**src/rtl/regfile_sb.sv**
```systemverilog
// -----------------------------------------------------------------------------
// regfile_sb
//   Integer register file for the pipelined core with a pending-write
//   scoreboard. Decode reads operands through NREAD combinational ports and
//   marks the destination of each issued instruction as busy. Write-back
//   retires those marks through two write ports. rd_hazard tells decode which
//   read ports currently see a register whose producer has not written back.
//
// Parameters
//   XLEN   data width of each register
//   NREGS  number of architectural registers (power of two, x0 reads zero)
//   NREAD  number of read ports (1..4)
//   AW     address width, derived from NREGS (do not override)
//
// Ports
//   clk        rising-edge clock
//   rst        asynchronous active-high reset
//   rd_addr    packed read addresses, port i at [i*AW +: AW]
//   rd_data    packed read data, port i at [i*XLEN +: XLEN]
//   rd_hazard  per read port: operand has a pending, unresolved write
//   wa_*       write port A (ALU / load / PC+4 result)
//   wb_*       write port B (CSR read result), wins over A on same address
//   iss_en     an instruction with a destination issues this cycle
//   iss_addr   destination of that instruction
//   flush      discard every pending-write mark
//   busy_cnt   number of registers currently marked busy
//
// Configuration
//   REGFILE_BYPASS_EN  when defined, a read that matches a same-cycle write
//                      returns the write data and reports no hazard. When
//                      undefined, reads always return the stored value and
//                      the hazard drops one cycle after write-back.
// -----------------------------------------------------------------------------
module regfile_sb #(
    parameter int XLEN  = 32,
    parameter int NREGS = 32,
    parameter int NREAD = 2,
    parameter int AW    = $clog2(NREGS)
) (
    input  logic                  clk,
    input  logic                  rst,
    input  logic [NREAD*AW-1:0]   rd_addr,
    output logic [NREAD*XLEN-1:0] rd_data,
    output logic [NREAD-1:0]      rd_hazard,
    input  logic                  wa_en,
    input  logic [AW-1:0]         wa_addr,
    input  logic [XLEN-1:0]       wa_data,
    input  logic                  wb_en,
    input  logic [AW-1:0]         wb_addr,
    input  logic [XLEN-1:0]       wb_data,
    input  logic                  iss_en,
    input  logic [AW-1:0]         iss_addr,
    input  logic                  flush,
    output logic [AW:0]           busy_cnt
);

    localparam int CW = AW + 1;

    logic [XLEN-1:0]  regs [NREGS];
    logic [NREGS-1:0] busy;
    logic [NREGS-1:0] set_vec;
    logic [NREGS-1:0] clr_vec;
    logic [NREGS-1:0] busy_next;
    logic [CW-1:0]    busy_cnt_next;
    logic             inc;
    logic [1:0]       dec;

    // Scoreboard next-state. Issue marks a register busy, a write-back on
    // either port clears it, and an issue in the same cycle as a clear keeps
    // it busy because the newly issued producer is the one that matters.
    // x0 is never marked. The count is kept incrementally: at most one
    // register can become busy (a fresh issue to a non-busy register) and at
    // most two can retire (one per write port), so the delta is bounded and
    // the counter never wraps. Flush overrides everything, including issue.
    always_comb begin
        set_vec = '0;
        clr_vec = '0;
        for (int r = 1; r < NREGS; r++) begin
            set_vec[r] = iss_en && (iss_addr == AW'(r));
            clr_vec[r] = (wa_en && (wa_addr == AW'(r))) ||
                         (wb_en && (wb_addr == AW'(r)));
        end
        busy_next = (busy & ~clr_vec) | set_vec;
        inc       = |(set_vec & ~busy);
        dec       = '0;
        for (int r = 1; r < NREGS; r++) begin
            dec = dec + {1'b0, busy[r] & clr_vec[r] & ~set_vec[r]};
        end
        busy_cnt_next = busy_cnt + CW'(inc) - CW'(dec);
        if (flush) begin
            busy_next     = '0;
            busy_cnt_next = '0;
        end
    end

    // Scoreboard state: busy bits and their population count, both cleared
    // asynchronously by reset so a reset mid-operation drops every mark.
    always_ff @(posedge clk or posedge rst) begin
        if (rst) begin
            busy     <= '0;
            busy_cnt <= '0;
        end else begin
            busy     <= busy_next;
            busy_cnt <= busy_cnt_next;
        end
    end

    // Register storage. Writes to x0 are ignored (x0 is only ever reset to
    // zero). When both write ports target the same register, port B (the
    // CSR path) wins and port A's data is dropped.
    always_ff @(posedge clk or posedge rst) begin
        if (rst) begin
            for (int r = 0; r < NREGS; r++) begin
                regs[r] <= '0;
            end
        end else begin
            for (int r = 1; r < NREGS; r++) begin
                if (wb_en && (wb_addr == AW'(r))) begin
                    regs[r] <= wb_data;
                end else if (wa_en && (wa_addr == AW'(r))) begin
                    regs[r] <= wa_data;
                end
            end
        end
    end

    // Read ports. Each port is purely combinational. With bypass enabled a
    // same-cycle write to the read address forwards its data (B over A) and
    // resolves the hazard immediately; otherwise the stored value is returned
    // and the busy bit alone decides the hazard. Address 0 always reads zero
    // and never stalls.
    for (genvar i = 0; i < NREAD; i++) begin : g_read
        logic [AW-1:0]   addr;
        logic            hit_a;
        logic            hit_b;
        logic [XLEN-1:0] data;
        logic            haz;

        always_comb begin
            addr = rd_addr[i*AW +: AW];
`ifdef REGFILE_BYPASS_EN
            hit_a = wa_en && (wa_addr == addr) && (addr != '0);
            hit_b = wb_en && (wb_addr == addr) && (addr != '0);
`else
            hit_a = 1'b0;
            hit_b = 1'b0;
`endif
            data = regs[addr];
            haz  = busy[addr] && !(hit_a || hit_b);
            if (hit_b) begin
                data = wb_data;
            end else if (hit_a) begin
                data = wa_data;
            end
            if (addr == '0) begin
                data = '0;
                haz  = 1'b0;
            end
        end

        assign rd_data[i*XLEN +: XLEN] = data;
        assign rd_hazard[i]            = haz;
    end

endmodule

```
**config.mk**
```make
export PLATFORM = asap7
export DESIGN_NAME = regfile_sb
export DESIGN_NICKNAME = d
export VERILOG_FILES = /design/src/rtl/regfile_sb.sv
export SDC_FILE = /design/constraint.sdc
export NUM_CORES = 2
export LEC_CHECK = 0
export BUFFER_PORTS_ARGS = -buffer_cell BUFx3_ASAP7_75t_R
export CORE_ASPECT_RATIO = 2
export CORE_UTILIZATION = 40
export CORNER = BC
export CTS_BUF_LIST = BUFx4_ASAP7_75t_R BUFx8_ASAP7_75t_R
export DETAILED_ROUTE_END_ITERATION = 10
export MAX_ROUTING_LAYER = M5
export PLACE_DENSITY_LB_ADDON = 0.2
export SLEW_MARGIN = 20
export SYNTH_ARGS = -nofsm -noshare
export SYNTH_HDL_FRONTEND = slang
export SYNTH_SLANG_ARGS = --single-unit
```
**constraint.sdc**
```tcl
# times in ps, capacitances in fF
create_clock -name clk -period 2710 [get_ports clk]
set_clock_uncertainty 15 [all_clocks]
set_input_delay 542 -clock clk [delete_from_list [all_inputs] [get_ports clk]]
set_output_delay 542 -clock clk [all_outputs]
set_load 5 [all_outputs]
```
**asap7_excerpts/config.mk**
```make
# From asap7/config.mk (excerpt)
# The design's config.mk overrides what is set with ?=.
export DONT_USE_CELLS          = *x1p*_ASAP7* *xp*_ASAP7*
export DONT_USE_CELLS          += SDF* ICG*
export MIN_ROUTING_LAYER       ?= M2
export MIN_CLK_ROUTING_LAYER   ?= M4
export MAX_ROUTING_LAYER       ?= M7
```
**asap7_excerpts/tech.lef**
```lef
# From asap7/lef/asap7_tech_1x_201209.lef (excerpt)
LAYER M1
  TYPE ROUTING ;
  DIRECTION VERTICAL ;
  PITCH 0.036 ;
  WIDTH 0.018 ;
END M1
LAYER M2
  TYPE ROUTING ;
  DIRECTION HORIZONTAL ;
  WIDTH 0.018 ;
  PITCH 0.045 0.036 ;
END M2
LAYER M3
  TYPE ROUTING ;
  DIRECTION VERTICAL ;
  PITCH 0.036 ;
  WIDTH 0.018 ;
END M3
LAYER M4
  TYPE ROUTING ;
  DIRECTION HORIZONTAL ;
  PITCH 0.048 ;
  WIDTH 0.024 ;
END M4
LAYER M5
  TYPE ROUTING ;
  DIRECTION VERTICAL ;
  PITCH 0.048 ;
  WIDTH 0.024 ;
END M5
LAYER M6
  TYPE ROUTING ;
  DIRECTION HORIZONTAL ;
  PITCH 0.064 ;
  WIDTH 0.032 ;
END M6
LAYER M7
  TYPE ROUTING ;
  DIRECTION VERTICAL ;
  PITCH 0.064 ;
  WIDTH 0.032 ;
  TYPE ROUTING ;
  DIRECTION VERTICAL ;
END M7
# From asap7/lef/asap7sc7p5t_28_R_1x_220121a.lef (excerpt)
SITE asap7sc7p5t
  CLASS CORE ;
  SIZE 0.054 BY 0.270 ;
END asap7sc7p5t
```
**asap7_excerpts/setRC.tcl**
```tcl
# From asap7/setRC.tcl (excerpt)
# Resistance in kohm and capacitance in fF, per um of wire. Final timing uses extracted values instead.
set_layer_rc -layer M2 -resistance 4.62311E-02 -capacitance 1.84542E-01
set_layer_rc -layer M3 -resistance 3.63251E-02 -capacitance 1.53955E-01
set_layer_rc -layer M4 -resistance 2.03083E-02 -capacitance 1.89434E-01
set_layer_rc -layer M5 -resistance 1.93005E-02 -capacitance 1.71593E-01
set_layer_rc -layer M6 -resistance 1.18619E-02 -capacitance 1.76146E-01
set_layer_rc -layer M7 -resistance 1.25311E-02 -capacitance 1.47030E-01
set_wire_rc -signal -resistance 3.23151E-02 -capacitance 1.73323E-01
set_wire_rc -clock -resistance 5.13971E-02 -capacitance 1.44549E-01
```
**asap7_excerpts/cells.lib**
```liberty
/* An excerpt, not the whole library; the values are those that the flow read. Cells: for some kinds
   of gate, the type with the most total area after synthesis. It also covers part of the worst
   setup path after synthesis. Some of that path's arcs have their delay table, with only the index
   points near the path's slews and loads. Of an arc's conditions, only those that set its delay on
   the path are kept. Units and nominal conditions, the same in each file, are given once. Other
   cells, attributes and tables are omitted. */
/* asap7/lib/NLDM/asap7sc7p5t_INVBUF_RVT_FF_nldm_220122.lib.gz */
library (asap7sc7p5t_INVBUF_RVT_FF_nldm_211120) {
  delay_model : table_lookup;
  capacitive_load_unit (1,ff);
  leakage_power_unit : "1pW";
  time_unit : "1ps";
  voltage_unit : "1V";
  input_threshold_pct_fall : 50;
  input_threshold_pct_rise : 50;
  nom_temperature : 0;
  nom_voltage : 0.77;
  output_threshold_pct_fall : 50;
  output_threshold_pct_rise : 50;
  slew_lower_threshold_pct_fall : 10;
  slew_lower_threshold_pct_rise : 10;
  slew_upper_threshold_pct_fall : 90;
  slew_upper_threshold_pct_rise : 90;
  operating_conditions (PVT_0P77V_0C) {
    process : 1;
    temperature : 0;
    voltage : 0.77;
  }
  lu_table_template (delay_template_7x7_x1) {
    variable_1 : input_net_transition;
    variable_2 : total_output_net_capacitance;
  }
  cell (BUFx2_ASAP7_75t_R) {
    area : 0.0729;
    pin (Y) {
      direction : output;
      function : "A";
      timing () {
        related_pin : "A";
        timing_sense : positive_unate;
        timing_type : combinational;
        cell_fall (delay_template_7x7_x1) {
          index_1 ("5, 10, 20, 40");
          index_2 ("2.88, 5.76, 11.52");
          values ( \
            "15.6055, 19.421, 26.363", \
            "17.2451, 21.0313, 27.9712", \
            "20.3794, 24.1683, 31.066", \
            "25.2633, 29.1814, 36.1697" \
          );
        }
      }
    }
    pin (A) {
      direction : input;
      capacitance : 0.577042;
    }
  }
}
/* asap7/lib/NLDM/asap7sc7p5t_OA_RVT_FF_nldm_211120.lib.gz */
library (asap7sc7p5t_OA_RVT_FF_nldm_211120) {
  lu_table_template (delay_template_7x7_x1) {
    variable_1 : input_net_transition;
    variable_2 : total_output_net_capacitance;
  }
  cell (OA211x2_ASAP7_75t_R) {
    area : 0.11664;
    leakage_power () {
      value : 109.87;
    }
    pin (Y) {
      direction : output;
      function : "(A1 * B * C) + (A2 * B * C)";
      timing () {
        related_pin : "A2";
        timing_sense : positive_unate;
        timing_type : combinational;
        cell_fall (delay_template_7x7_x1) {
          index_1 ("10, 20, 40");
          index_2 ("1.44, 2.88");
          values ( \
            "23.5575, 26.3436", \
            "26.6167, 29.4031", \
            "32.2548, 35.0184" \
          );
        }
      }
    }
    pin (A1) {
      direction : input;
      capacitance : 0.541166;
    }
    pin (A2) {
      direction : input;
      capacitance : 0.570419;
    }
    pin (B) {
      direction : input;
      capacitance : 0.437017;
    }
    pin (C) {
      direction : input;
      capacitance : 0.447261;
    }
  }
  cell (OA21x2_ASAP7_75t_R) {
    area : 0.10206;
    pin (Y) {
      direction : output;
      function : "(A1 * B) + (A2 * B)";
      timing () {
        related_pin : "A1";
        timing_sense : positive_unate;
        timing_type : combinational;
        cell_fall (delay_template_7x7_x1) {
          index_1 ("5, 10");
          index_2 ("1.44, 2.88");
          values ( \
            "16.9888, 19.4744", \
            "18.0556, 20.5361" \
          );
        }
      }
      timing () {
        related_pin : "B";
        timing_sense : positive_unate;
        timing_type : combinational;
        when : "(A1 * A2)";
        cell_fall (delay_template_7x7_x1) {
          index_1 ("5, 10, 20");
          index_2 ("1.44, 2.88, 5.76");
          values ( \
            "12.4677, 14.5516, 18.2006", \
            "14.1352, 16.1933, 19.8461", \
            "17.1927, 19.2881, 22.9558" \
          );
        }
      }
    }
    pin (A1) {
      direction : input;
      capacitance : 0.618357;
    }
    pin (A2) {
      direction : input;
      capacitance : 0.64849;
    }
    pin (B) {
      direction : input;
      capacitance : 0.636321;
    }
  }
}
/* asap7/lib/NLDM/asap7sc7p5t_SIMPLE_RVT_FF_nldm_211120.lib.gz */
library (asap7sc7p5t_SIMPLE_RVT_FF_nldm_250407) {
  lu_table_template (delay_template_7x7) {
    variable_1 : input_net_transition;
    variable_2 : total_output_net_capacitance;
  }
  cell (NAND2x1_ASAP7_75t_R) {
    area : 0.08748;
    cell_leakage_power : 73.0228;
    leakage_power () {
      value : 73.0228;
    }
    pin (Y) {
      direction : output;
      function : "(!A) + (!B)";
    }
    pin (A) {
      direction : input;
      capacitance : 1.07898;
    }
    pin (B) {
      direction : input;
      capacitance : 1.08055;
    }
  }
  cell (OR3x1_ASAP7_75t_R) {
    area : 0.08748;
    pin (Y) {
      direction : output;
      function : "(A) + (B) + (C)";
      timing () {
        related_pin : "C";
        timing_sense : positive_unate;
        timing_type : combinational;
        cell_fall (delay_template_7x7) {
          index_1 ("5, 10, 20");
          index_2 ("0.72, 1.44");
          values ( \
            "19.7481, 22.3152", \
            "20.6325, 23.1986", \
            "22.3352, 24.8895" \
          );
        }
      }
    }
    pin (A) {
      direction : input;
      capacitance : 0.653695;
    }
    pin (B) {
      direction : input;
      capacitance : 0.613187;
    }
    pin (C) {
      direction : input;
      capacitance : 0.646268;
    }
  }
}
/* asap7/lib/NLDM/asap7sc7p5t_SEQ_RVT_FF_nldm_220123.lib */
library (asap7sc7p5t_SEQ_RVT_FF_nldm_220123) {
  cell (DFFASRHQNx1_ASAP7_75t_R) {
    area : 0.37908;
    leakage_power () {
      value : 190.671;
    }
    pin (QN) {
      direction : output;
      function : "IQN";
    }
    pin (CLK) {
      direction : input;
      capacitance : 0.503152;
    }
    pin (D) {
      direction : input;
      capacitance : 0.623429;
    }
    pin (RESETN) {
      direction : input;
      capacitance : 0.802909;
    }
    pin (SETN) {
      direction : input;
      capacitance : 1.16446;
    }
    ff (IQN,IQNN) {
      clear : "!SETN";
      clocked_on : "CLK";
      next_state : "!D";
      preset : "!RESETN";
    }
  }
}
```
# Cells and area after synthesis, for the excerpt's cell types
[synth_cells_by_type]
columns = ["cell_type", "count", "total_area_um2"]
rows = [
  ["DFFASRHQNx1", 1029, 390.073],
  ["OA211x2", 1344, 156.764],
  ["NAND2x1", 1363, 119.235],
  ["OA21x2", 1124, 114.715],
  ["BUFx2", 1107, 80.700],
  ["OR3x1", 341, 29.831],
  ["other types (34)", 3146, 270.357],
  ["total", 9454, 1161.676],
]

# Worst setup path after synthesis, arc by arc
# OpenSTA, ideal clock, no wires.
[synth_path_start]
kind = "input to output"
input_arrival_ps = 542.0
[synth_arcs]
columns = ["cell_type", "pins", "edge_in_out", "in_slew_ps", "load_cap_fF", "cell_delay_ps", "t_out_ps"]
rows = [
  ["BUFx2", "A -> Y", "fall -> fall", 0.0, 2.99, 14.1, 556.1],
  ["BUFx2", "A -> Y", "fall -> fall", 10.7, 5.77, 21.3, 577.4],
  ["BUFx2", "A -> Y", "fall -> fall", 17.3, 7.78, 25.7, 603.1],
  ["BUFx2", "A -> Y", "fall -> fall", 22.2, 9.97, 29.8, 632.9],
  ["BUFx2", "A -> Y", "fall -> fall", 27.6, 5.70, 26.0, 658.9],
  ["OA211x2", "A2 -> Y", "fall -> fall", 17.6, 0.62, 24.3, 683.2],
  ["OA21x2", "A1 -> Y", "fall -> fall", 9.2, 0.65, 16.5, 699.7],
  ["OR3x1", "C -> Y", "fall -> fall", 6.1, 0.63, 19.6, 719.3],
  ["OA21x2", "B -> Y", "fall -> fall", 8.2, 0.58, 12.3, 731.6],
  ["BUFx2", "A -> Y", "fall -> fall", 6.0, 5.00, 18.7, 750.3],
]
[synth_path_end]
t_arrival_ps = 750.3
t_required_ps = 2153.0
path_slack_ps = 1402.7

==> results.yml <==
outcome:
  status: "complete, but fails checks"
  failed_checks: "slew limit"
cells_and_area:
  area.growth.synth_to_final_pct: 4.62
  final_net_count: 9951
  share_of_cells_above_drive_strength_1_pct: 33.4
  antenna-diode-count: 0
  layout.filler_cells: 14800
  layout.core_utilization_pct: 42.1
  final-instance-count-excl-fill: 10600
  final_design_area_excluding_fillers_um2: 1220
synth:
  synth.avg_cell_area_um2: 0.123
  yosysUniqueCellTypes: 40
  synth_top_flop_cell: "DFFASRHQNx1_ASAP7_75t_R"
  postSynthRegisterBits: 1029
  yosysWarnings: 1
  ys_seq_area_share_pct: 33.6
  ys_async_sr_fraction_pct: 100
  synth_area_um2: 1160
  syn_inst: 9454
critical_path:
  worstReg2RegEnd: "busy_cnt[3]$_DFF_PP0_"
  r2r.worst_path.cells: 21
  critical_path.endpoint_type: "output pin"
  crit_arrival_ps: 1110
  worst_r2r_startpoint: "busy[1]$_DFF_PP0_"
  path_class: "in2out"
  cp-start-kind: "input port"
  critPathRequiredTime_ps: 2153
  critical_path_peak_fanout: 71
  reg2reg_setup_slack_ps: 2002
detailed_routing:
  postRouteWirelength_um: 49900
  post_drt_via_cell_ratio: 10.1
  wl_per_cell_um: 4.69
  antenna_left: 0
  via_count: 107000
  drt-pass1-iter-count: 7
  drt_first_iter_violations: 4285
  detail_route.drc_violations: 0
clock_tree:
  clk_latency_ps: 90
  ctsLongestPathBuffers: 3
  count_of_instances_resized_after_the_clock_tree_is_built: 0
  numClockSinks: 1029
  root_buffer: "BUFx8_ASAP7_75t_R"
  cts_tree: "done"
  clkTransAtPathRegs_ps: 14
  cts.hold.buffers_added: 0
  htree_levels: 3
  post-cts-setup-buffer-count: 0
  cts_inserted_buffers: 112
sta:
  grt_setup_unrepaired: "no"
  final-max-slew-violation-count: 6
  max_freq_mhz: 600
  fin_crit_sh_pct: 61.5
  report.final.hold_viol_count: 0
  period_needed_ps: 1667
  relSlewSlack_pct: -0.853
  timing.final.setup_violations: 0
  total_neg_setup_slack_ps: 0
  worst_slack_ps: 1043
  tightest_slew_ps: 323
grt:
  first_global_vias: 86800
  grt_overflow: 0
  grt_first_pass_wirelength_um: 66400
  grt_start_max_net_pins: 123
  gr-usage-all-layers_pct: 23.6
die:
  die-width_um: 40.1
  initial_cell_density_of_the_core_pct: 40.2
  io_pins: 167
  die_h_um: 78.2
  die_area_um2: 3140
  fp-row-count: 281
  core_um2: 2890
min_path:
  min_to: "busy[2]$_DFF_PP0_"
  hold_critical_path_depth: 2
  hold_path.class: "reg2reg"
  hp-start: "busy[2]$_DFF_PP0_"
power_and_ir_drop:
  sequential_group_share_of_total_power_pct: 38.2
  share_clk_of_total_power_pct: 21.5
  p_leak_uw: 0.621
  swShare_pct: 33.6
  total_switching_power_uw: 788
  power.combinational.fraction_pct: 40.3
  cell_internal_pwr_uw: 1560
  vdd_ir_drop_max_v: 0.000561
  cellPowerDensity_nw_per_um2: 1930
placed_design:
  preCtsSetupSlack_ps: 1121
  placed_cell_area_um2: 1180
  gp_congestion: 0.704
  io_buffers: 166
  numPlacedInstances: 10400
  dpl.hpwl_um: 28000
job:
  number_of_maximum_capacitance_constraint_violations: 0
worst max-delay path, stage by stage:
cell and delay, ps:
BUFx12_ASAP7_75t_R 17, BUFx6f_ASAP7_75t_R 47, BUFx16f_ASAP7_75t_R 25, BUFx6f_ASAP7_75t_R 39, BUFx16f_ASAP7_75t_R 29, BUFx3_ASAP7_75t_R 61
OA211x2_ASAP7_75t_R 50, OR3x1_ASAP7_75t_R 21, AO32x1_ASAP7_75t_R 21, OR3x1_ASAP7_75t_R 25, OA21x2_ASAP7_75t_R 17, BUFx3_ASAP7_75t_R 18
layout by cell type, fill, tap and decap left out, drive strengths merged, types with 4 or more instances in the layout:
master / Yosys / routed
AND3: 65 / 65
TIEHI: 1 / 1029
OAI21: 52 / 52
NAND2: 1363 / 1363
OR4: 21 / 21
OA21: 1124 / 1124
AO221: 575 / 575
AOI211: 8 / 8
XNOR2: 7 / 7
FA: 17 / 17
BUF: 1114 / 539
OR3: 342 / 342
NOR2: 553 / 553
AOI21: 10 / 10
AO32: 94 / 94
AND2: 200 / 200
OR5: 4 / 4
AO21: 327 / 327
OAI22: 15 / 15
INV: 1127 / 1147
OA211: 1344 / 1344
AO22: 5 / 5
AND4: 12 / 12
DFFASRHQN: 1029 / 1029
OR2: 30 / 30
cell families (layout without fill, tap and decap cells):
logic type | count (synthesis) | in the layout | share of synthesized area [%]
XOR/XNOR | 8 | 8 | 0.110
adder cells (fa/ha/maj) | 17 | 17 | 0.299
flip-flops | 1029 | 1029 | 33.6
AO/OA/AOI/OAI | 3562 | 3562 | 35.1
other | 1 | 1029 | 0.00377
buffers and inverters | 2241 | 1686 | 11.3
AND/OR/NAND/NOR | 2596 | 2596 | 19.6
metal layers:
| metal | up-vias | routed length (um) | global-route usage (%) |
|---|---|---|---|
| M7 | - | 0 | - |
| M6 | 0 | 0 | - |
| M5 | 0 | 1760 | 3.55 |
| M4 | 1252 | 7600 | 4.32 |
| M3 | 12000 | 26400 | 41.6 |
| M2 | 61200 | 14100 | 37.9 |
| M1 | 32700 | - | - |
registers in the layout, indices dropped and copies added, names as in the netlist:
register	count
regs	992
busy	31
busy_cnt	6
power by group through the flow:
stage               combinational [uW]  clock, uW  sequential, uW
floorplan                          826          0             943
global placement                   919          0             903
detailed placement                 925          0             905
CTS                                930        501             894
global route                       974        518             904
finish                             946        504             897
Yosys cell counts (65+ instances only):
library cell,number,area share (%)
OR3x1_ASAP7_75t_R,341,2.6
AO221x1_ASAP7_75t_R,575,7.2
AO21x1_ASAP7_75t_R,326,2.5
NAND2x1_ASAP7_75t_R,1363,10
AND2x2_ASAP7_75t_R,198,1.5
AO32x1_ASAP7_75t_R,94,0.94
INVx1_ASAP7_75t_R,1127,4.2
OA211x2_ASAP7_75t_R,1344,13
OA21x2_ASAP7_75t_R,1124,9.9
AND3x1_ASAP7_75t_R,65,0.49
NOR2x1_ASAP7_75t_R,553,4.2
BUFx2_ASAP7_75t_R,1107,6.9
DFFASRHQNx1_ASAP7_75t_R,1029,34
area by class of cell:
type | instances | area (um2) | share of cell area [%]
Timing Repair Buffer | 357 | 37.4 | 3.08
Tap cell | 703 | 20.5 | 1.69
Sequential cell | 1029 | 390 | 32.1
Clock inverter | 20 | 1.36 | 0.112
Clock buffer | 182 | 29.0 | 2.39
Inverter | 1127 | 49.5 | 4.07
Multi-Input combinational cell | 6183 | 642 | 52.9
Tie cell | 1029 | 45.0 | 3.70
metrics by stage:
| stage | power, uW | hold WS [ps] |
|---|---|---|
| after floorplan | 1770 | 37.4 |
| after global placement | 1820 | 39.7 |
| after detailed placement | 1830 | 40.6 |
| after CTS | 2330 | 40.9 |
| after global routing | 2400 | 42.6 |
| final | 2350 | 41.7 |
how the worst max path moves through the flow:
stage	start	end	cells past startpoint
2_1_floorplan	rst	busy[10]$_DFF_PP0_	1
5_1_grt	rd_addr[1]	rd_data[8]	12
4_1_cts	rd_addr[6]	rd_data[44]	11
6_report	rd_addr[1]	rd_data[8]	12
3_5_place_dp	rd_addr[6]	rd_data[44]	11
3_3_place_gp	rd_addr[6]	rd_data[44]	11
Note: power is estimated with default switching activity, not from simulation.
